This run uses the IHP SG13G2 PDK with a modified .lib file. The gates' delay, capacitance and power values were changed, so the results differ from those of the original IHP SG13G2. The other PDK files (.lef, .gds, wire RC) are unchanged.

$ cat config.mk
export PLATFORM = ihp-sg13g2
export DESIGN_NAME = inst_fetch
export DESIGN_NICKNAME = d
export VERILOG_FILES = /design/src/rtl/if_pkg.sv /design/src/rtl/inst_fetch_if_id_reg.sv /design/src/rtl/inst_fetch.sv
export SDC_FILE = /design/constraint.sdc
export NUM_CORES = 1
export LEC_CHECK = 0
export ABC_AREA = 1
export BUFFER_PORTS_ARGS = -buffer_cell sg13g2_buf_2
export CAP_MARGIN = 20
export CORE_ASPECT_RATIO = 0.6
export CORE_MARGIN = 20
export CORE_UTILIZATION = 45
export CTS_CLUSTER_SIZE = 4
export DETAILED_ROUTE_END_ITERATION = 16
export HOLD_SLACK_MARGIN = 0.15
export LIB_FILES = /design/modified/sg13g2_stdcell_typ_1p20V_25C.lib
export PLACE_DENSITY = 0.68
export REMOVE_ABC_BUFFERS = 1
export SLEW_MARGIN = 20
export SYNTH_ARGS = -nofsm -noshare
export SYNTH_HDL_FRONTEND = slang
export SYNTH_SLANG_ARGS = --single-unit
$ cat constraint.sdc
create_clock -name clk -period 4 [get_ports clk]
set_input_delay 0.4 -clock clk [delete_from_list [all_inputs] [get_ports clk]]
set_output_delay 0.4 -clock clk [all_outputs]
set_load 0.005 [all_outputs]
$ cat src/rtl/if_pkg.sv
// Shared definitions for the instruction-fetch stage: FSM encoding,
// default PC parameters and the bubble/flush instruction word.
package if_pkg;

    typedef enum logic [1:0] {
        S_IDLE = 2'd0,
        S_REQ  = 2'd1,
        S_WAIT = 2'd2,
        S_HOLD = 2'd3
    } if_state_e;

    localparam logic [31:0] RESET_PC_DEF = 32'h0000_0000;
    localparam logic [31:0] PC_STEP_DEF  = 32'h0000_0004;
    localparam logic [31:0] NOP_INST     = 32'h0000_0000;

endpackage : if_pkg

$ cat src/rtl/inst_fetch_if_id_reg.sv
// IF/ID pipeline register. Flush beats everything, then a load of a new
// instruction, then stall (hold); with none of these the entry becomes a bubble.
module if_id_reg
    import if_pkg::*;
(
    input  logic        clk,
    input  logic        rst_n,
    input  logic        load_i,
    input  logic        flush_i,
    input  logic        stall_i,
    input  logic [31:0] inst_i,
    input  logic [31:0] pc_i,
    output logic        valid_o,
    output logic [31:0] inst_o,
    output logic [31:0] pc_o
);

    logic        valid_q;
    logic [31:0] inst_q;
    logic [31:0] pc_q;

    // IF/ID register update: flush, load, hold or bubble
    always_ff @(posedge clk or negedge rst_n) begin
        if (!rst_n) begin
            valid_q <= 1'b0;
            inst_q  <= NOP_INST;
            pc_q    <= 32'h0000_0000;
        end else if (flush_i) begin
            valid_q <= 1'b0;
            inst_q  <= NOP_INST;
            pc_q    <= 32'h0000_0000;
        end else if (load_i) begin
            valid_q <= 1'b1;
            inst_q  <= inst_i;
            pc_q    <= pc_i;
        end else if (stall_i) begin
            valid_q <= valid_q;
        end else begin
            valid_q <= 1'b0;
        end
    end

    assign valid_o = valid_q;
    assign inst_o  = inst_q;
    assign pc_o    = pc_q;

endmodule : if_id_reg

$ cat src/rtl/inst_fetch.sv
// IF stage: owns the PC, runs a single-outstanding req/gnt/rvalid fetch and
// feeds the IF/ID register. Optional macro DELAY_SLOT_EN turns redirects into
// delayed branches (no flush; the latched target replaces the next PC step).
module inst_fetch
    import if_pkg::*;
#(
    parameter logic [31:0] RESET_PC = RESET_PC_DEF,
    parameter logic [31:0] PC_STEP  = PC_STEP_DEF
) (
    input  logic        clk,
    input  logic        rst,
    output logic        imem_req,
    output logic [31:0] imem_addr,
    input  logic        imem_gnt,
    input  logic        imem_rvalid,
    input  logic [31:0] imem_rdata,
    input  logic        id_stall,
    input  logic        redirect_valid,
    input  logic [31:0] redirect_pc,
    output logic        id_valid,
    output logic [31:0] id_inst,
    output logic [31:0] id_pc
);

    if_state_e   state_q, state_d;
    logic [31:0] pc_q, pc_d;
    logic        kill_q, kill_d;
    logic [31:0] hold_inst_q, hold_inst_d;
    logic [31:0] hold_pc_q, hold_pc_d;
    logic        req_q;
    logic [31:0] next_seq_pc_s;
    logic        pc_adv_s;
    logic        load_s;
    logic        flush_s;
    logic [31:0] load_inst_s;
    logic [31:0] load_pc_s;
`ifdef DELAY_SLOT_EN
    logic        pend_q, pend_d;
    logic [31:0] target_q, target_d;

    // Next "sequential" PC: a fresh or latched redirect target wins over the step
    always_comb begin
        if (redirect_valid) begin
            next_seq_pc_s = redirect_pc;
        end else if (pend_q) begin
            next_seq_pc_s = target_q;
        end else begin
            next_seq_pc_s = pc_q + PC_STEP;
        end
    end
`else
    // Next sequential PC wraps naturally at 32 bits
    always_comb begin
        next_seq_pc_s = pc_q + PC_STEP;
    end
`endif

    // Next-state, PC, hold buffer and IF/ID control
    always_comb begin
        state_d     = state_q;
        pc_d        = pc_q;
        kill_d      = kill_q;
        hold_inst_d = hold_inst_q;
        hold_pc_d   = hold_pc_q;
        pc_adv_s    = 1'b0;
        load_s      = 1'b0;
        flush_s     = 1'b0;
        load_inst_s = imem_rdata;
        load_pc_s   = pc_q;
        case (state_q)
            S_IDLE: state_d = S_REQ;
            S_REQ: begin
                if (imem_gnt) state_d = S_WAIT;
                else          state_d = S_REQ;
            end
            S_WAIT: begin
                if (!imem_rvalid) begin
                    state_d = S_WAIT;
                end else if (kill_q) begin
                    kill_d  = 1'b0;
                    state_d = S_REQ;
                end else if (!id_stall) begin
                    load_s   = 1'b1;
                    pc_adv_s = 1'b1;
                    state_d  = S_REQ;
                end else begin
                    hold_inst_d = imem_rdata;
                    hold_pc_d   = pc_q;
                    pc_adv_s    = 1'b1;
                    state_d     = S_HOLD;
                end
            end
            S_HOLD: begin
                if (!id_stall) begin
                    load_s      = 1'b1;
                    load_inst_s = hold_inst_q;
                    load_pc_s   = hold_pc_q;
                    state_d     = S_REQ;
                end else begin
                    state_d = S_HOLD;
                end
            end
            default: state_d = S_IDLE;
        endcase
        if (pc_adv_s) begin
            pc_d = next_seq_pc_s;
        end else begin
            pc_d = pc_q;
        end
`ifndef DELAY_SLOT_EN
        // Flushing redirect overrides stall and rvalid in the same cycle
        if (redirect_valid) begin
            pc_d        = redirect_pc;
            flush_s     = 1'b1;
            load_s      = 1'b0;
            hold_inst_d = NOP_INST;
            hold_pc_d   = 32'h0000_0000;
            case (state_q)
                S_IDLE: begin
                    state_d = S_REQ;
                    kill_d  = 1'b0;
                end
                S_REQ: begin
                    if (imem_gnt) begin
                        state_d = S_WAIT;
                        kill_d  = 1'b1;
                    end else begin
                        state_d = S_REQ;
                    end
                end
                S_WAIT: begin
                    if (imem_rvalid) begin
                        state_d = S_REQ;
                        kill_d  = 1'b0;
                    end else begin
                        state_d = S_WAIT;
                        kill_d  = 1'b1;
                    end
                end
                S_HOLD:  state_d = S_REQ;
                default: state_d = S_IDLE;
            endcase
        end else begin
            flush_s = 1'b0;
        end
`endif
    end

`ifdef DELAY_SLOT_EN
    // Pending target: consumed by the next PC update, overwritten by a newer redirect
    always_comb begin
        pend_d   = pend_q;
        target_d = target_q;
        if (pc_adv_s) begin
            pend_d = 1'b0;
        end else if (redirect_valid) begin
            pend_d   = 1'b1;
            target_d = redirect_pc;
        end else begin
            pend_d = pend_q;
        end
    end

    // Redirect-pending registers
    always_ff @(posedge clk or negedge rst) begin
        if (!rst) begin
            pend_q   <= 1'b0;
            target_q <= 32'h0000_0000;
        end else begin
            pend_q   <= pend_d;
            target_q <= target_d;
        end
    end
`endif

    // Fetch FSM, PC, kill flag, hold buffer and registered request
    always_ff @(posedge clk or negedge rst) begin
        if (!rst) begin
            state_q     <= S_IDLE;
            pc_q        <= RESET_PC;
            kill_q      <= 1'b0;
            hold_inst_q <= NOP_INST;
            hold_pc_q   <= 32'h0000_0000;
            req_q       <= 1'b0;
        end else begin
            state_q     <= state_d;
            pc_q        <= pc_d;
            kill_q      <= kill_d;
            hold_inst_q <= hold_inst_d;
            hold_pc_q   <= hold_pc_d;
            req_q       <= (state_d == S_REQ);
        end
    end

    assign imem_req  = req_q;
    assign imem_addr = pc_q;

    if_id_reg u_if_id_reg (
        .clk     (clk),
        .rst_n   (rst),
        .load_i  (load_s),
        .flush_i (flush_s),
        .stall_i (id_stall),
        .inst_i  (load_inst_s),
        .pc_i    (load_pc_s),
        .valid_o (id_valid),
        .inst_o  (id_inst),
        .pc_o    (id_pc)
    );

endmodule : inst_fetch

$ cat ihp-sg13g2_excerpts/config.mk
# From ihp-sg13g2/config.mk (excerpt)
# The design's config.mk overrides what is set with ?=.
export DONT_USE_CELLS += \
sg13g2_lgcp_1 \
sg13g2_sighold \
sg13g2_slgcp_1 \
sg13g2_dfrbp_2
export CORE_MARGIN ?= 17.5
export PLACE_DENSITY ?= 0.65
export MIN_ROUTING_LAYER    ?= Metal2
export MAX_ROUTING_LAYER    ?= Metal5
$ cat ihp-sg13g2_excerpts/tech.lef
# From ihp-sg13g2/lef/sg13g2_tech.lef (excerpt)
LAYER Metal2
  TYPE ROUTING ;
  DIRECTION VERTICAL ;
  PITCH 0.48 ;
  WIDTH 0.20 ;
END Metal2
LAYER Metal3
  TYPE ROUTING ;
  DIRECTION HORIZONTAL ;
  PITCH 0.42 ;
  WIDTH 0.20 ;
END Metal3
LAYER Metal4
  TYPE ROUTING ;
  DIRECTION VERTICAL ;
  PITCH 0.48 ;
  WIDTH 0.20 ;
END Metal4
LAYER Metal5
  TYPE ROUTING ;
  DIRECTION HORIZONTAL ;
  PITCH 0.42 ;
  WIDTH 0.20 ;
END Metal5
# From ihp-sg13g2/lef/sg13g2_stdcell.lef (excerpt)
SITE CoreSite
  CLASS CORE ;
  SIZE 0.48 BY 3.78 ;
END CoreSite
$ cat ihp-sg13g2_excerpts/setRC.tcl
# From ihp-sg13g2/setRC.tcl (excerpt)
# Resistance in kohm and capacitance in pF, per um of wire. Final timing uses extracted values instead.
set_layer_rc -layer Metal2 -resistance 2.53519E-03 -capacitance 1.69121E-04
set_layer_rc -layer Metal3 -resistance 1.54329E-03 -capacitance 1.82832E-04
set_layer_rc -layer Metal4 -resistance 6.31424E-04 -capacitance 1.66454E-04
set_layer_rc -layer Metal5 -resistance 6.84051E-04 -capacitance 8.57431E-05
set_wire_rc -signal -resistance 2.07259E-03 -capacitance 1.73072E-04
set_wire_rc -clock -resistance 2.48603E-03 -capacitance 1.44812E-04
$ cat ihp-sg13g2_excerpts/modified/cells.lib
/* modified .lib (not the original values) */
/* Excerpt of the modified library that the flow read. It holds, for a selection of cell families,
   the type with the most instances after synthesis (run 1). It also covers part of the worst setup
   path after layout (run 1). Some of that path's arcs have their delay table, with only the index
   points near the path's slews and loads. Further tables are examples, with their first few index
   points only. Everything else is left out. */
/* /design/modified/sg13g2_stdcell_typ_1p20V_25C.lib (modified) */
library (sg13g2_stdcell_typ_1p20V_25C) {
  delay_model : table_lookup;
  capacitive_load_unit (1,pf);
  leakage_power_unit : "1pW";
  time_unit : "1ns";
  voltage_unit : "1V";
  input_threshold_pct_fall : 50;
  input_threshold_pct_rise : 50;
  nom_voltage : 1.2;
  output_threshold_pct_fall : 50;
  output_threshold_pct_rise : 50;
  slew_lower_threshold_pct_fall : 20;
  slew_lower_threshold_pct_rise : 20;
  slew_upper_threshold_pct_fall : 80;
  slew_upper_threshold_pct_rise : 80;
  power_lut_template (POWER_7x7ds1) {
    variable_1 : input_transition_time;
    variable_2 : total_output_net_capacitance;
  }
  lu_table_template (TIMING_DELAY_7x7ds1) {
    variable_1 : input_net_transition;
    variable_2 : total_output_net_capacitance;
  }
  power_lut_template (passive_POWER_7x1ds1) {
    variable_1 : input_transition_time;
  }
  cell (sg13g2_a22oi_1) {
    area : 10.8486;
    cell_leakage_power : 224.961;
    pin (Y) {
      direction : "output";
      function : "!((A1*A2)+(B1*B2))";
      max_capacitance : 0.3;
      timing () {
        related_pin : "A1";
        timing_sense : negative_unate;
        timing_type : combinational;
        cell_rise (TIMING_DELAY_7x7ds1) {
          index_1 ("0.0186, 0.0966, 0.174");
          index_2 ("0.001, 0.0234, 0.039");
          values ( \
            "0.0335267, 0.115041, 0.170959", \
            "0.0508574, 0.135691, 0.19184", \
            "0.0611633, 0.152879, 0.209531" \
          );
        }
      }
    }
    pin (A1) {
      direction : "input";
      capacitance : 0.00304154;
    }
    pin (A2) {
      direction : "input";
      capacitance : 0.00303378;
    }
    pin (B1) {
      direction : "input";
      capacitance : 0.00297711;
    }
    pin (B2) {
      direction : "input";
      capacitance : 0.00295508;
    }
  }
  cell (sg13g2_buf_1) {
    area : 7.2576;
    cell_leakage_power : 136.793;
    pin (X) {
      direction : "output";
      function : "A";
      max_capacitance : 0.3;
      timing () {
        related_pin : "A";
        timing_sense : positive_unate;
        timing_type : combinational;
        cell_rise (TIMING_DELAY_7x7ds1) {
          index_1 ("0.0186, 0.0966");
          index_2 ("0.001, 0.0234");
          values ( \
            "0.0283295, 0.0657295", \
            "0.0472954, 0.08506" \
          );
        }
      }
    }
    pin (A) {
      direction : "input";
      capacitance : 0.00185598;
    }
  }
  cell (sg13g2_dfrbpq_1) {
    area : 48.9888;
    cell_leakage_power : 709.617;
    pin (Q) {
      direction : "output";
      function : "IQ";
      max_capacitance : 0.3;
      timing () {
        related_pin : "CLK";
        timing_sense : non_unate;
        timing_type : rising_edge;
        cell_rise (TIMING_DELAY_7x7ds1) {
          index_1 ("0.0186, 0.0966, 0.174");
          index_2 ("0.0234, 0.039");
          values ( \
            "0.183891, 0.219844", \
            "0.215553, 0.251601", \
            "0.236757, 0.272797" \
          );
        }
      }
    }
    pin (CLK) {
      direction : "input";
      capacitance : 0.00276968;
      internal_power () {
        rise_power (passive_POWER_7x1ds1) {
          index_1 ("0.0186, 0.0966");
          values ( \
            "0.0170121, 0.0164172" \
          );
        }
      }
    }
    pin (D) {
      direction : "input";
      capacitance : 0.00141962;
    }
    pin (RESET_B) {
      direction : "input";
      capacitance : 0.00508666;
    }
    ff (IQ,IQN) {
      clear : "RESET_B'";
      clocked_on : "CLK";
      next_state : "D";
    }
  }
  cell (sg13g2_inv_1) {
    area : 5.4432;
    cell_leakage_power : 100.805;
    pin (Y) {
      direction : "output";
      function : "!(A)";
      max_capacitance : 0.3;
    }
    pin (A) {
      direction : "input";
      capacitance : 0.00275275;
    }
  }
  cell (sg13g2_inv_2) {
    area : 7.2576;
    pin (Y) {
      direction : "output";
      function : "!(A)";
      max_capacitance : 0.6;
      timing () {
        related_pin : "A";
        timing_sense : negative_unate;
        timing_type : combinational;
        cell_fall (TIMING_DELAY_7x7ds1) {
          index_1 ("0.0966, 0.174");
          index_2 ("0.001, 0.0468");
          values ( \
            "0.0232683, 0.0797293", \
            "0.0292143, 0.102809" \
          );
        }
      }
    }
    pin (A) {
      direction : "input";
      capacitance : 0.00544788;
    }
  }
  cell (sg13g2_nand2_1) {
    area : 7.2576;
    cell_leakage_power : 142.18;
    pin (Y) {
      direction : "output";
      function : "!(A*B)";
      max_capacitance : 0.3;
      timing () {
        related_pin : "A";
        timing_sense : negative_unate;
        timing_type : combinational;
        cell_rise (TIMING_DELAY_7x7ds1) {
          index_1 ("0.0186, 0.0966");
          index_2 ("0.001, 0.0234");
          values ( \
            "0.0165841, 0.063408", \
            "0.0319051, 0.0945445" \
          );
        }
      }
      internal_power () {
        related_pin : "B";
        rise_power (POWER_7x7ds1) {
          index_1 ("0.0186, 0.0966, 0.174");
          index_2 ("0.001, 0.0234, 0.039");
          values ( \
            "0.00234014, 0.00251714, 0.00248753", \
            "0.00215713, 0.00235383, 0.00236007", \
            "0.0022967, 0.00227985, 0.00232437" \
          );
        }
      }
    }
    pin (A) {
      direction : "input";
      capacitance : 0.00277049;
    }
    pin (B) {
      direction : "input";
      capacitance : 0.002859;
    }
  }
  cell (sg13g2_nor2_1) {
    area : 7.2576;
    cell_leakage_power : 74.6312;
    pin (Y) {
      direction : "output";
      function : "!(A+B)";
      max_capacitance : 0.3;
    }
    pin (A) {
      direction : "input";
      capacitance : 0.00364882;
    }
    pin (B) {
      direction : "input";
      capacitance : 0.00350287;
    }
  }
  cell (sg13g2_nor2b_2) {
    area : 12.7008;
    pin (Y) {
      direction : "output";
      function : "!(A+!B_N)";
      max_capacitance : 0.6;
      timing () {
        related_pin : "A";
        timing_sense : negative_unate;
        timing_type : combinational;
        cell_rise (TIMING_DELAY_7x7ds1) {
          index_1 ("0.0966, 0.174, 0.3294");
          index_2 ("0.001, 0.0468, 0.078");
          values ( \
            "0.0400181, 0.15775, 0.228194", \
            "0.0481285, 0.183941, 0.255391", \
            "0.0593981, 0.229058, 0.30797" \
          );
        }
      }
    }
    pin (A) {
      direction : "input";
      capacitance : 0.00680598;
    }
    pin (B_N) {
      direction : "input";
      capacitance : 0.00321656;
    }
  }
  cell (sg13g2_o21ai_1) {
    area : 9.072;
    cell_leakage_power : 200.091;
    pin (Y) {
      direction : "output";
      function : "!((A1+A2)*B1)";
      max_capacitance : 0.3;
      timing () {
        related_pin : "A1";
        timing_sense : negative_unate;
        timing_type : combinational;
        cell_rise (TIMING_DELAY_7x7ds1) {
          index_1 ("0.0186, 0.0966, 0.174");
          index_2 ("0.001, 0.0234, 0.039");
          values ( \
            "0.0401049, 0.134176, 0.19859", \
            "0.057209, 0.153619, 0.218203", \
            "0.0683304, 0.170259, 0.235079" \
          );
        }
      }
      internal_power () {
        related_pin : "B1";
        rise_power (POWER_7x7ds1) {
          index_1 ("0.0186, 0.0966");
          index_2 ("0.001, 0.0234");
          values ( \
            "0.00236481, 0.00308194", \
            "0.00215065, 0.00275236" \
          );
        }
      }
    }
    pin (A1) {
      direction : "input";
      capacitance : 0.00418072;
    }
    pin (A2) {
      direction : "input";
      capacitance : 0.00414234;
    }
    pin (B1) {
      direction : "input";
      capacitance : 0.00397994;
    }
  }
  cell (sg13g2_or2_1) {
    area : 9.072;
    cell_leakage_power : 198.768;
    pin (X) {
      direction : "output";
      function : "(A+B)";
      max_capacitance : 0.3;
      timing () {
        related_pin : "A";
        timing_sense : positive_unate;
        timing_type : combinational;
        cell_rise (TIMING_DELAY_7x7ds1) {
          index_1 ("0.0186, 0.0966");
          index_2 ("0.001, 0.0234");
          values ( \
            "0.035511, 0.0770748", \
            "0.0589242, 0.100818" \
          );
        }
      }
    }
    pin (A) {
      direction : "input";
      capacitance : 0.00212313;
    }
    pin (B) {
      direction : "input";
      capacitance : 0.00197552;
    }
  }
  cell (sg13g2_xnor2_1) {
    area : 14.5152;
    cell_leakage_power : 222.034;
    pin (Y) {
      direction : "output";
      function : "!(A^B)";
      max_capacitance : 0.3;
      timing () {
        related_pin : "A";
        timing_sense : non_unate;
        timing_type : combinational;
        cell_rise (TIMING_DELAY_7x7ds1) {
          index_1 ("0.0186, 0.0966, 0.174");
          index_2 ("0.001, 0.0234, 0.039");
          values ( \
            "0.0407971, 0.139811, 0.20726", \
            "0.0614534, 0.163937, 0.231659", \
            "0.0742854, 0.184775, 0.253082" \
          );
        }
      }
    }
    pin (A) {
      direction : "input";
      capacitance : 0.00607153;
    }
    pin (B) {
      direction : "input";
      capacitance : 0.00549537;
    }
  }
}
Results with the modified .lib:
# == Use of the excerpt's cells after synthesis (run 1) ==
# synth_cell_usage
cell_type,count,area_um2
o21ai_1,285,2585.5
dfrbpq_1,165,8083.2
nand2_1,162,1175.7
inv_1,147,800.2
nor2_1,140,1016.1
buf_1,67,486.3
a22oi_1,28,303.8
xnor2_1,14,203.2
nor2b_2,6,76.2
inv_2,2,14.5
or2_1,1,9.1
other types (10),40,475.4
all cells,1057,15229.0

# == Slew, load and delay along the final worst setup path (run 1) ==
# Extracted parasitics: loads include the wires, and delays are computed at the effective capacitance, not at the whole load.
# layout_path_start
path_kind,reg-to-reg
launch_clk_at_ns,0.1736
# layout_arcs
cell_type,pins,edge_in_out,wire_delay_in_ns,input_transition_ns,fanout,output_load_pF,arc_delay_ns,out_arrival_ns
dfrbpq_1,CLK->Q,rise->rise,0.0000,0.0138,6,0.0267,0.1894,0.3630
nand3_1,C->Y,rise->fall,0.0004,0.0949,3,0.0183,0.1393,0.5027
nor2b_2,A->Y,fall->rise,0.0003,0.1254,3,0.0167,0.0857,0.5887
nand4_1,A->Y,rise->fall,0.0002,0.0766,3,0.0200,0.1696,0.7585
nor2b_2,A->Y,fall->rise,0.0003,0.1796,3,0.0239,0.1168,0.8755
nand4_1,A->Y,rise->fall,0.0006,0.1052,3,0.0172,0.1614,1.0375
nor2b_2,A->Y,fall->rise,0.0002,0.1607,3,0.0165,0.0916,1.1293
nand4_1,A->Y,rise->fall,0.0003,0.0800,3,0.0198,0.1699,1.2995
nor2b_2,A->Y,fall->rise,0.0002,0.1788,3,0.0185,0.1008,1.4005
nand4_1,A->Y,rise->fall,0.0001,0.0880,3,0.0222,0.1867,1.5872
nor2b_2,A->Y,fall->rise,0.0004,0.1974,3,0.0137,0.0888,1.6765
nand4_1,A->Y,rise->fall,0.0002,0.0756,3,0.0219,0.1811,1.8578
nor2b_2,A->Y,fall->rise,0.0005,0.1948,4,0.0214,0.1119,1.9702
inv_2,A->Y,rise->fall,0.0003,0.0991,2,0.0116,0.0366,2.0071
nor2_2,B->Y,fall->rise,0.0001,0.0247,5,0.0283,0.0906,2.0978
nand2_2,A->Y,rise->fall,0.0004,0.1017,2,0.0093,0.0524,2.1505
nand2_1,A->Y,fall->rise,0.0001,0.0381,1,0.0034,0.0259,2.1765
nand3_1,A->Y,rise->fall,0.0000,0.0231,1,0.0035,0.0445,2.2210
nand2_1,A->Y,fall->rise,0.0000,0.0464,1,0.0019,0.0241,2.2451
# layout_capture
arrival_time_ns,2.2451
required_time_ns,4.0795
slack_ns,1.8343

Results with the modified .lib:
==> metrics, run 1 <==
maximum fanout along the worst path=6; Least-Margin Pin Slew=0.245 ns; CP cell instances=nand3_1 > nor2b_2 > nand4_1 > nor2b_2 > nand4_1 > nor2b_2 > nand4_1 > nor2b_2 > nand4_1 > nor2b_2 > nand4_1 > nor2b_2 > inv_2 > nor2_2 > nand2_2 > nand2_1 > nand3_1 > nand2_1; type of the worst setup path=reg -> reg; maximum vdd drop=7.10 mV; most frequent cell after synthesis=o21ai_1; Via Count=7609; outcome=finished, violations left; Iter 0 DRT Violations=292; Crit. Startpoint=imem_addr[2]; crit path capture=imem_addr[28]; R2R Path End=imem_addr[28]; fmax=462 MHz; yosys warns=1; sequential element share of the synthesized area=53.1%; slew margin rel.=90.2%; pin count of the biggest net entering global routing=17; tap cells=0; crit path max-delay cell type=dfrbpq_1; Leak=1.13 uW; Root Driver=buf_8; io pins=168; Crit. End Element=register; CP delay by family, top=simple AND/OR/NAND/NOR gates; Crit path top cell by count=nor2b_2; Synth Register Bits=165; prevailing post-synth register cell=dfrbpq_1; max-fanout violation count=1; CTS Buf Count=49; die area=50600 sq um; setup ws final=1.83 ns; Cell variety after synth=21; port buffer count=167; FF-to-FF path depth=18; clk buf depth=3; clk slew on worst S/H paths=0.02 ns; Max Slew Vio Count=0; largest stage delay on the critical path=0.19 ns; final WL=34500 microns; CTS tree=built; post-synthesis instance area=15200 sq um; reg-to-reg setup timing slack=1.83 ns; Setup TNS=0 ns; share of layout cells above drive strength 1=17.1%; crit share post-route=54.1%; violated checks=fanout limit; CP startpoint kind=register; RSZ-0062 raised after global routing=false; max cap viols=0; Buf/Inv on CP=1; # Post-CTS Setup Buffers=0; cts repair resizes=0; final clock skew=0.0192 ns; Area Overhead vs Synth=21.5%; First-pass DRT Iterations=4; Die X=278 microns; Worst-Skew Late Latency=0.19 ns; FP Rows=36; Crit Reg-Reg Startpoint=imem_addr[2]; Vias per Instance=5.75; global route overflow=0; initial antenna violation count=0; Initial Util=47.2%; antenna diode count=0; H-tree depth=5; largest cells by area after synthesis=dfrbpq_1 53%, o21ai_1 17%, nand2_1 7.7%; class of the worst hold path=reg -> reg; power per cell area=362 nW/um^2; Mapped Cells=1057; die height=183 microns; Synth top cells by count=285 x o21ai_1, 165 x dfrbpq_1, 162 x nand2_1, 147 x inv_1, 140 x nor2_1; final setup violation count=0; HPWL Detailed=26800 microns; vias in the first global route=8010; leading area contributor after synthesis=dfrbpq_1; total track usage=8.95%; DP Worst Slack=1.85 ns; Remaining DRCs=0; final RePlAce weighted congestion=0.527; stages on the worst setup path=18; nets@finish=1391; hold buffer count at CTS=0; average wire per standard cell=26.1 microns; Synth Area per Inst=14.4 sq um; CORE AREA=32300 sq um; ANT nets after route=0; Synth top area share=53.1%; Data arrival, critical path=2.25 ns; first-pass GRT wire length=54000 microns; endpoints failing hold=0; # clock sinks=165; min cycle time layout=2.17 ns; WP data required=4.08 ns
==> worst register-to-register path, stage by stage (launching register included) <==
cell      delay [ns]
dfrbpq_1        0.19
nand3_1         0.14
nor2b_2         0.09
nand4_1         0.17
nor2b_2         0.12
nand4_1         0.16
nor2b_2         0.09
nand4_1         0.17
nor2b_2         0.10
nand4_1         0.19
nor2b_2         0.09
nand4_1         0.18
nor2b_2         0.11
inv_2           0.04
nor2_2          0.09
nand2_2         0.05
nand2_1         0.03
nand3_1         0.04
nand2_1         0.02
==> layout make-up <==
class / instances / area (sq um)
clock buffers: 49 / 1500
clock inverters: 5 / 27.2
fillers: 1802 / 13800
inverters: 149 / 815
multi-input cells: 669 / 5690
flip-flops and latches: 165 / 8080
repair buffers: 287 / 2390
==> layout by cell type, fill, tap and decap left out, types with 6 or more instances in the layout <==
cell      Yosys  layout
o21ai_1     285     285
buf_2         0     167
dfrbpq_1    165     165
nand2_1     162     162
inv_1       147     152
nor2_1      140     140
buf_1        67     120
buf_8         6      33
a22oi_1      28      28
buf_16        0      16
xnor2_1      14      14
nand3_1      12      12
a21oi_1       8       8
nor2b_2       6       6
nand4_1       6       6
==> through the flow <==
| step | total power (uW) | instance area, sq um | util, % | instances | hold slack [ns] |
|---|---|---|---|---|---|
| finish | 6690 | 18500 | 57.3 | 1324 | 0.218 |
| floorplan | 4390 | 14600 | - | 983 | 0.210 |
| detailed placement | 4790 | 17000 | 52.6 | 1270 | 0.217 |
| global placement | 4780 | 17000 | 52.6 | 1270 | 0.217 |
| CTS | 6710 | 18500 | 57.3 | 1324 | 0.221 |
| global route | 6880 | 18500 | 57.3 | 1324 | 0.227 |
==> flip-flops by register name, summed over array words and instances (netlist names) <==
signal               count
hold_inst_q             32
hold_pc_q               32
imem_addr               32
u_if_id_reg.inst_o      32
u_if_id_reg.pc_o        32
state_q                  2
imem_req                 1
kill_q                   1
u_if_id_reg.valid_o      1
==> per-layer routing <==
| metal | wire, microns | track usage, % |
|---|---|---|
| Metal3 | 15900 | 15.2 |
| Metal2 | 18000 | 21.2 |
| Metal5 | 40 | 0 |
| Metal4 | 608 | 0 |
==> power by group <==
group	switching, uW	internal [uW]	total, uW
Combinational	520	326	847
Sequential	81.9	3840	3920
Clock	530	1390	1920
Total	1130	5560	6690
==> logic make-up (layout without fill, tap and decap cells) <==
kind of cell    count (synthesis)  after routing  synth area share (%)
xor+xnor                       14             14                  1.33
flops                         165            165                  53.1
buf+inv                       223            490                  9.57
simple gates                  334            334                  16.6
compound gates                321            321                  19.4
==> worst min path at each step <==
stage	slack (ns)	depth (start not counted)	endpoint	from
2_1_floorplan	0.21	2	hold_inst_q[0]	hold_inst_q[0]
3_3_place_gp	0.22	2	u_if_id_reg.pc_o[16]	u_if_id_reg.pc_o[16]
3_5_place_dp	0.22	2	u_if_id_reg.pc_o[0]	u_if_id_reg.pc_o[0]
4_1_cts	0.22	2	u_if_id_reg.pc_o[12]	u_if_id_reg.pc_o[12]
5_1_grt	0.23	2	u_if_id_reg.inst_o[25]	u_if_id_reg.inst_o[25]
6_report	0.22	2	u_if_id_reg.pc_o[0]	u_if_id_reg.pc_o[0]
(Power assumes the default switching activity.)
==> inputs of run 2 (changes only) <==
ABC_AREA = 0   (was 1)
PLACE_DENSITY = 0.71   (was 0.68)
clock period = 1.7 ns   (was 4 ns; I/O delays follow)
Results with the modified .lib:
==> metrics, run 2 <==
nets@finish=1270 (was 1391); final clock skew=0.00474 ns (was 0.0192 ns); Die X=277 microns (was 278 microns); RSZ-0062 raised after global routing=false (unchanged); Routed Metal3 length=16000 microns (was 15900 microns); placed inst area=16600 sq um (was 17000 sq um); antenna diode count=0 (unchanged); tap cells=0 (unchanged); violated checks=fanout limit (unchanged); Crit. End Element=register (unchanged); crit path max-delay cell type=dlygate4sd3_1 (was dfrbpq_1); vias in the first global route=7399 (was 8010); Vias per Instance=5.80 (was 5.75); Synth Area per Inst=17.2 sq um (was 14.4 sq um); reg-to-reg setup timing slack=0.56 ns (was 1.83 ns); design area=19200 sq um (was 18500 sq um); Via Count=6979 (was 7609); max-fanout violation count=1 (unchanged); H-tree depth=5 (unchanged); port buffer count=167 (unchanged); Mapped Cells=880 (was 1057); type of the worst setup path=in -> reg (was reg -> reg); post-synthesis instance area=15100 sq um (was 15200 sq um); Remaining DRCs=0 (unchanged); most frequent cell after synthesis=nand2_1 (was o21ai_1); io pins=168 (unchanged); most frequent cells in the layout=173 x buf_2, 167 x nand2_1, 165 x dfrbpq_1 (was 285 x o21ai_1, 167 x buf_2, 165 x dfrbpq_1); FF-to-FF path depth=7 (was 18); pin count of the biggest net entering global routing=17 (unchanged); final WL=33200 microns (was 34500 microns); maximum fanout along the worst path=8 (was 6); first-pass GRT wire length=51000 microns (was 54000 microns); outcome=finished, violations left (unchanged); die height=182 microns (was 183 microns); Routed Metal2 length=16900 microns (was 18000 microns); WP data required=1.78 ns (was 4.08 ns); # clock sinks=165 (unchanged); Leak=1.10 uW (was 1.13 uW); cts repair resizes=0 (unchanged); Non-Filler Instances=1203 (was 1324); Data arrival, critical path=1.22 ns (was 2.25 ns); slew margin rel.=90.5% (was 90.2%); min-delay src=imem_rdata[26] (was u_if_id_reg.pc_o[0]); Least-Margin Pin Slew=0.239 ns (was 0.245 ns); CTS Buf Count=49 (unchanged); leading area contributor after synthesis=dfrbpq_1 (unchanged); CTS tree=built (unchanged); Root Driver=buf_8 (unchanged); class of the worst hold path=in -> reg (was reg -> reg); multi-input logic area=6050 sq um (was 5690 sq um); First-pass DRT Iterations=4 (unchanged); Max Slew Vio Count=0 (unchanged); min cycle time layout=1.14 ns; Synth Register Bits=165 (unchanged); Synth top area share=53.5% (was 53.1%); maximum vdd drop=14.2 mV (was 7.10 mV); CP delay by family, top=buffers and inverters (was simple AND/OR/NAND/NOR gates); Metal4 WL post-DR=276 microns (was 608 microns); Area Overhead vs Synth=27.3% (was 21.5%); fmax=874 MHz; CORE AREA=32100 sq um (was 32300 sq um); clk slew on worst S/H paths=0.01 ns (was 0.02 ns); prevailing post-synth register cell=dfrbpq_1 (unchanged); ANT nets after route=0 (unchanged); R2R Path End=hold_inst_q[26] (was imem_addr[28]); Crit path top cell by count=dlygate4sd3_1 (was nor2b_2); CP cell instances=dlygate4sd3_1 > buf_2 > nand2b_2 > nor2_1 > and2_1 > buf_1 > nand2_1 > a21oi_1 > dlygate4sd3_1 (was nand3_1 > nor2b_2 > nand4_1 > nor2b_2 > nand4_1 > nor2b_2 > nand4_1 > nor2b_2 > nand4_1 > nor2b_2 > nand4_1 > nor2b_2 > inv_2 > nor2_2 > nand2_2 > nand2_1 > nand3_1 > nand2_1); dpl cells=1080 (was 1270); Reg area=8080 sq um (unchanged); largest stage delay on the critical path=0.21 ns (was 0.19 ns); Worst-Skew Late Latency=0.18 ns (was 0.19 ns); CP startpoint kind=input pin (was register); average wire per standard cell=27.6 microns (was 26.1 microns); die area=50300 sq um (was 50600 sq um); initial antenna violation count=0 (unchanged); hold buffer count at CTS=69 (was 0); Iter 0 DRT Violations=278 (was 292); sequential element share of the synthesized area=53.5% (was 53.1%); share of layout cells above drive strength 1=19.7% (was 17.1%); hold endpoint=u_if_id_reg.inst_o[26] (was u_if_id_reg.pc_o[0]); commonest non-fill, non-tap cell in the layout=buf_2 (was o21ai_1); Hold Path Stages=4 (was 2); clk buf depth=3 (unchanged); FP Rows=36 (unchanged); final RePlAce weighted congestion=0.530 (was 0.527); Cell variety after synth=30 (was 21); Initial Util=47.0% (was 47.2%); Crit Reg-Reg Startpoint=state_q[0] (was imem_addr[2]); Buf/Inv on CP=4 (was 1); fill cell count=1627 (was 1802); endpoints failing hold=0 (unchanged); max cap viols=0 (unchanged); global route overflow=0 (unchanged); yosys warns=1 (unchanged); final setup violation count=0 (unchanged); largest cells by area after synthesis=dfrbpq_1 53%, nand2_1 8.0%, mux2_1 7.9% (was dfrbpq_1 53%, o21ai_1 17%, nand2_1 7.7%); crit share post-route=67.3%; HPWL Detailed=25100 microns (was 26800 microns); power per cell area=847 nW/um^2 (was 362 nW/um^2); total track usage=8.57% (was 8.95%); # Post-CTS Setup Buffers=0 (unchanged); Synth top cells by count=167 x nand2_1, 165 x dfrbpq_1, 133 x nor2_1, 68 x a21oi_1 (was 285 x o21ai_1, 165 x dfrbpq_1, 162 x nand2_1, 147 x inv_1, 140 x nor2_1)
run 2: cell types whose count changed in the layout (fill, tap and decap cells not counted), sizes merged, moves of 5 or more:
cell         previous run  this run
nor2                  141       133
dlygate4sd3             0        69
xor2                    0        14
a21oi                   8        68
mux2                    0        66
nor4                    0        11
o21ai                 285        32
inv                   154         8
nand2b                  1         6
nor3                    2        67
a22oi                  28         2
buf                   336       341
run 2: worst max path at each step:
| stage | start | slack (ns) | cells past startpoint | endpoint |
|---|---|---|---|---|
| after detailed placement | state_q[1] | 0.65 | 7 | u_if_id_reg.pc_o[0] |
| after global routing | state_q[1] | 0.48 | 7 | hold_inst_q[26] |
| after global placement | state_q[0] | 0.67 | 7 | hold_inst_q[7] |
| final | imem_rvalid | 0.56 | 9 | hold_inst_q[26] |
| after floorplan | state_q[1] | -0.63 | 5 | u_if_id_reg.inst_o[0] |
| after CTS | state_q[0] | 0.57 | 7 | hold_inst_q[26] |
run 2: logic make-up (layout without fill, tap and decap cells):
logic type / count (synthesis) / count (layout) / share of synthesized area (%)
simple gates: 422 / 422 / 23.1
flops: 165 / 165 / 53.5
compound gates: 103 / 103 / 6.23
buf+inv: 95 / 418 / 6.48
mux: 66 / 66 / 7.93
xor+xnor: 29 / 29 / 2.79
run 2: layer usage:
layer	global-route usage (%)	part of all wire (%)	vias up
Metal5	0	0	-
Metal4	0	0.83	0
Metal3	15.0	48	60
Metal2	19.7	51	3229
Metal1	-	-	3690
run 2: worst register-to-register path, delay by kind of cell (launching register included):
family                 cells  stage delay [ns]
AO/OA/AOI/OAI              1             0.04
buffers and inverters      2             0.33
flip-flops                 1             0.18
AND/OR/NAND/NOR            4             0.49
run 2: final cells by class:
type                       count  share of cell area [%]
clock buffer                  49                    7.82
clock inverter                 5                   0.141
inverter                       3                  0.0849
multi-input combinational    620                    31.4
sequential                   165                    42.0
timing repair buffer         361                    18.5
run 2: report_power, final:
part           internal, uW  switching [uW]
sequential             9240             248
combinational          1280            1040
clock                  3270            1210
total                 13800            2500
run 2: through the flow:
stage                     setup TNS (ns)  utilization [%]  setup WS, ns  hold slack [ns]  total power, uW
after floorplan                   -40.04                -        -0.626            0.208            10900
after global placement                 0             51.6         0.666            0.216            11700
after detailed placement               0             51.6         0.649            0.218            11700
after CTS                              0             59.9         0.575            0.206            16300
after global routing                   0             59.9         0.483            0.227            16800
final                                  0             59.9         0.556            0.218            16300
==> inputs of run 3 (changes only) <==
ABC_AREA = 1   (was 0)
PLACE_DENSITY = 0.68   (was 0.71)
clock period = 1.1 ns   (was 1.7 ns; I/O delays follow)
Results with the modified .lib:
==> metrics, run 3 (synthesized netlist as in run 1, its figures left out) <==
Root Driver=buf_8 (unchanged); slew margin rel.=91.3% (was 90.5%); min cycle time layout=1.48 ns; H-tree depth=5 (unchanged); commonest non-fill, non-tap cell in the layout=o21ai_1 (was buf_2); CTS Buf Count=49 (unchanged); First-pass DRT Iterations=4 (unchanged); Crit. End Element=register (unchanged); max cap viols=0 (unchanged); CP cell instances=nand3_1 > nor2b_2 > nand4_1 > buf_2 > nor2b_2 > nand4_1 > buf_2 > nor2b_2 > nand4_1 > buf_2 > nor2b_2 > nand4_1 > buf_2 > nor2b_2 > nand4_1 > buf_2 > nor2b_2 > inv_2 > nor2_2 > buf_2 > buf_2 > nor2_2 > o21ai_1 > nand2_1 (was dlygate4sd3_1 > buf_2 > nand2b_2 > nor2_1 > and2_1 > buf_1 > nand2_1 > a21oi_1 > dlygate4sd3_1); WP data required=1.18 ns (was 1.78 ns); reg-to-reg setup timing slack=-0.38 ns (was 0.56 ns); share of layout cells above drive strength 1=18.6% (was 19.7%); Buf/Inv on CP=8 (was 4); Max Slew Vio Count=0 (unchanged); Setup TNS=-2.91 ns (was 0 ns); RSZ-0062 raised after global routing=true (was false); maximum vdd drop=15.2 mV (was 14.2 mV); maximum fanout along the worst path=4 (was 8); Data arrival, critical path=1.56 ns (was 1.22 ns); CP delay by family, top=simple AND/OR/NAND/NOR gates (was buffers and inverters); Vias per Instance=5.53 (was 5.80); power per cell area=1220 nW/um^2 (was 847 nW/um^2); max-fanout violation count=1 (unchanged); crit share post-route=134%; Area Overhead vs Synth=32.8% (was 27.3%); tap cells=0 (unchanged); Leak=1.05 uW (was 1.10 uW); global route overflow=0 (unchanged); CTS tree=built (unchanged); clk buf depth=3 (unchanged); setup ws final=-0.376 ns (was 0.556 ns); crit path max-delay cell type=dfrbpq_2 (was dlygate4sd3_1); final setup violation count=11 (was 0); placed inst area=17500 sq um (was 16600 sq um); # clock sinks=165 (unchanged); fmax=677 MHz; final WL=36800 microns (was 33200 microns); FP Rows=36 (unchanged); type of the worst setup path=reg -> reg (was in -> reg); Crit. Startpoint=imem_addr[2] (was imem_rvalid); pin count of the biggest net entering global routing=17 (unchanged); io pins=168 (unchanged); Design Power=24700 uW (was 16300 uW); FF-to-FF path depth=24 (was 7); ANT nets after route=0 (unchanged); R2R Path End=imem_addr[26] (was hold_inst_q[26]); CORE AREA=32300 sq um (was 32100 sq um); first-pass GRT wire length=57200 microns (was 51000 microns); total track usage=9.47% (was 8.57%); DP Worst Slack=-0.369 ns (was 0.649 ns); largest stage delay on the critical path=0.15 ns (was 0.21 ns); final clock skew=0.00586 ns (was 0.00474 ns); Remaining DRCs=0 (unchanged); Least-Margin Pin Slew=0.218 ns (was 0.239 ns); endpoints failing hold=0 (unchanged); violated checks=fanout limit, setup timing (was fanout limit); nets@finish=1530 (was 1270); Iter 0 DRT Violations=361 (was 278); min-delay src=redirect_valid (was imem_rdata[26]); HPWL Detailed=27900 microns (was 25100 microns); Via Count=8090 (was 6979); Die X=278 microns (was 277 microns); port buffer count=167 (unchanged); final RePlAce weighted congestion=0.528 (was 0.530); CP startpoint kind=register (was input pin); vias in the first global route=8636 (was 7399); clk slew on worst S/H paths=0.01 ns (about the same); Hold Path Stages=4 (unchanged); die area=50600 sq um (was 50300 sq um); most frequent cells in the layout=285 x o21ai_1, 204 x buf_2, 164 x dfrbpq_1 (was 173 x buf_2, 167 x nand2_1, 165 x dfrbpq_1); antenna diode count=0 (unchanged); design area=20200 sq um (was 19200 sq um); initial antenna violation count=0 (unchanged); outcome=finished, violations left (unchanged); Crit path top cell by count=buf_2 (was dlygate4sd3_1); die height=183 microns (was 182 microns); hold endpoint=imem_addr[24] (was u_if_id_reg.inst_o[26]); class of the worst hold path=in -> reg (unchanged); Initial Util=47.2% (was 47.0%); average wire per standard cell=25.1 microns (was 27.6 microns); Crit Reg-Reg Startpoint=imem_addr[2] (was state_q[0]); Worst-Skew Late Latency=0.18 ns (about the same)
run 3: cell count changes in the layout (fill, tap and decap cells not counted), sizes merged, moves of 14 or more:
cell | previous run | this run
xor2 | 14 | 0
a21oi | 68 | 8
mux2 | 66 | 0
nor3 | 67 | 2
buf | 341 | 407
a22oi | 2 | 28
inv | 8 | 154
o21ai | 32 | 285
run 3: worst max-delay path by stage:
| stage | endpoint | slack, ns | depth (start not counted) |
|---|---|---|---|
| 3_3_place_gp | imem_addr[31] | -0.31 | 22 |
| 6_report | imem_addr[26] | -0.38 | 24 |
| 3_5_place_dp | imem_addr[31] | -0.37 | 22 |
| 5_1_grt | imem_addr[26] | -0.51 | 24 |
| 4_1_cts | imem_addr[29] | -0.36 | 23 |
| 2_1_floorplan | u_if_id_reg.inst_o[0] | -0.90 | 5 |
run 3: timing repair:
item | in CTS | in global routing
gates resized for setup | 1 | 12
endpoints found under the setup margin | 13 | 43
hold endpoints to repair | 104 | 0
hold buffers | 68 | 0
pin swaps | 3 | 6
setup buffers | 4 | 8
run 3: worst min-delay path: cells and delay by family:
| kind | cells | cell delay (ns) |
|---|---|---|
| AO/OA/AOI/OAI | 2 | 0.08 |
| buffers and inverters | 2 | 0.13 |
run 3: stage by stage:
stage / utilization [%] / cells / hold WS (ns)
2_1_floorplan: - / 983 / 0.165
3_3_place_gp: 54.2 / 1331 / 0.216
3_5_place_dp: 54.2 / 1331 / 0.216
4_1_cts: 62.4 / 1457 / 0.161
5_1_grt: 62.7 / 1463 / 0.169
6_report: 62.7 / 1463 / 0.169
run 3: per-layer routing:
metal | wire length [microns] | track usage [%] | vias to the layer above | part of all wire (%)
Metal4 | 678 | 0.00855 | 2 | 1.8
Metal1 | - | - | 4348 | -
Metal3 | 16900 | 16.0 | 130 | 46
Metal2 | 19200 | 22.5 | 3610 | 52
Metal5 | 4 | 0 | - | 0.011
run 3: where the power goes:
part / switching [uW] / total (uW) / internal, uW
Clock: 1920 / 6980 / 5060
Sequential: 270 / 14200 / 14000
Combinational: 2030 / 3510 / 1480
run 3: cell type report:
type,instances,area (sq um)
multi-input cells,669,5710
clock buffers,49,1500
flip-flops and latches,165,8080
repair buffers,426,4080
inverters,149,818
clock inverters,5,27.2
fillers,1705,12000
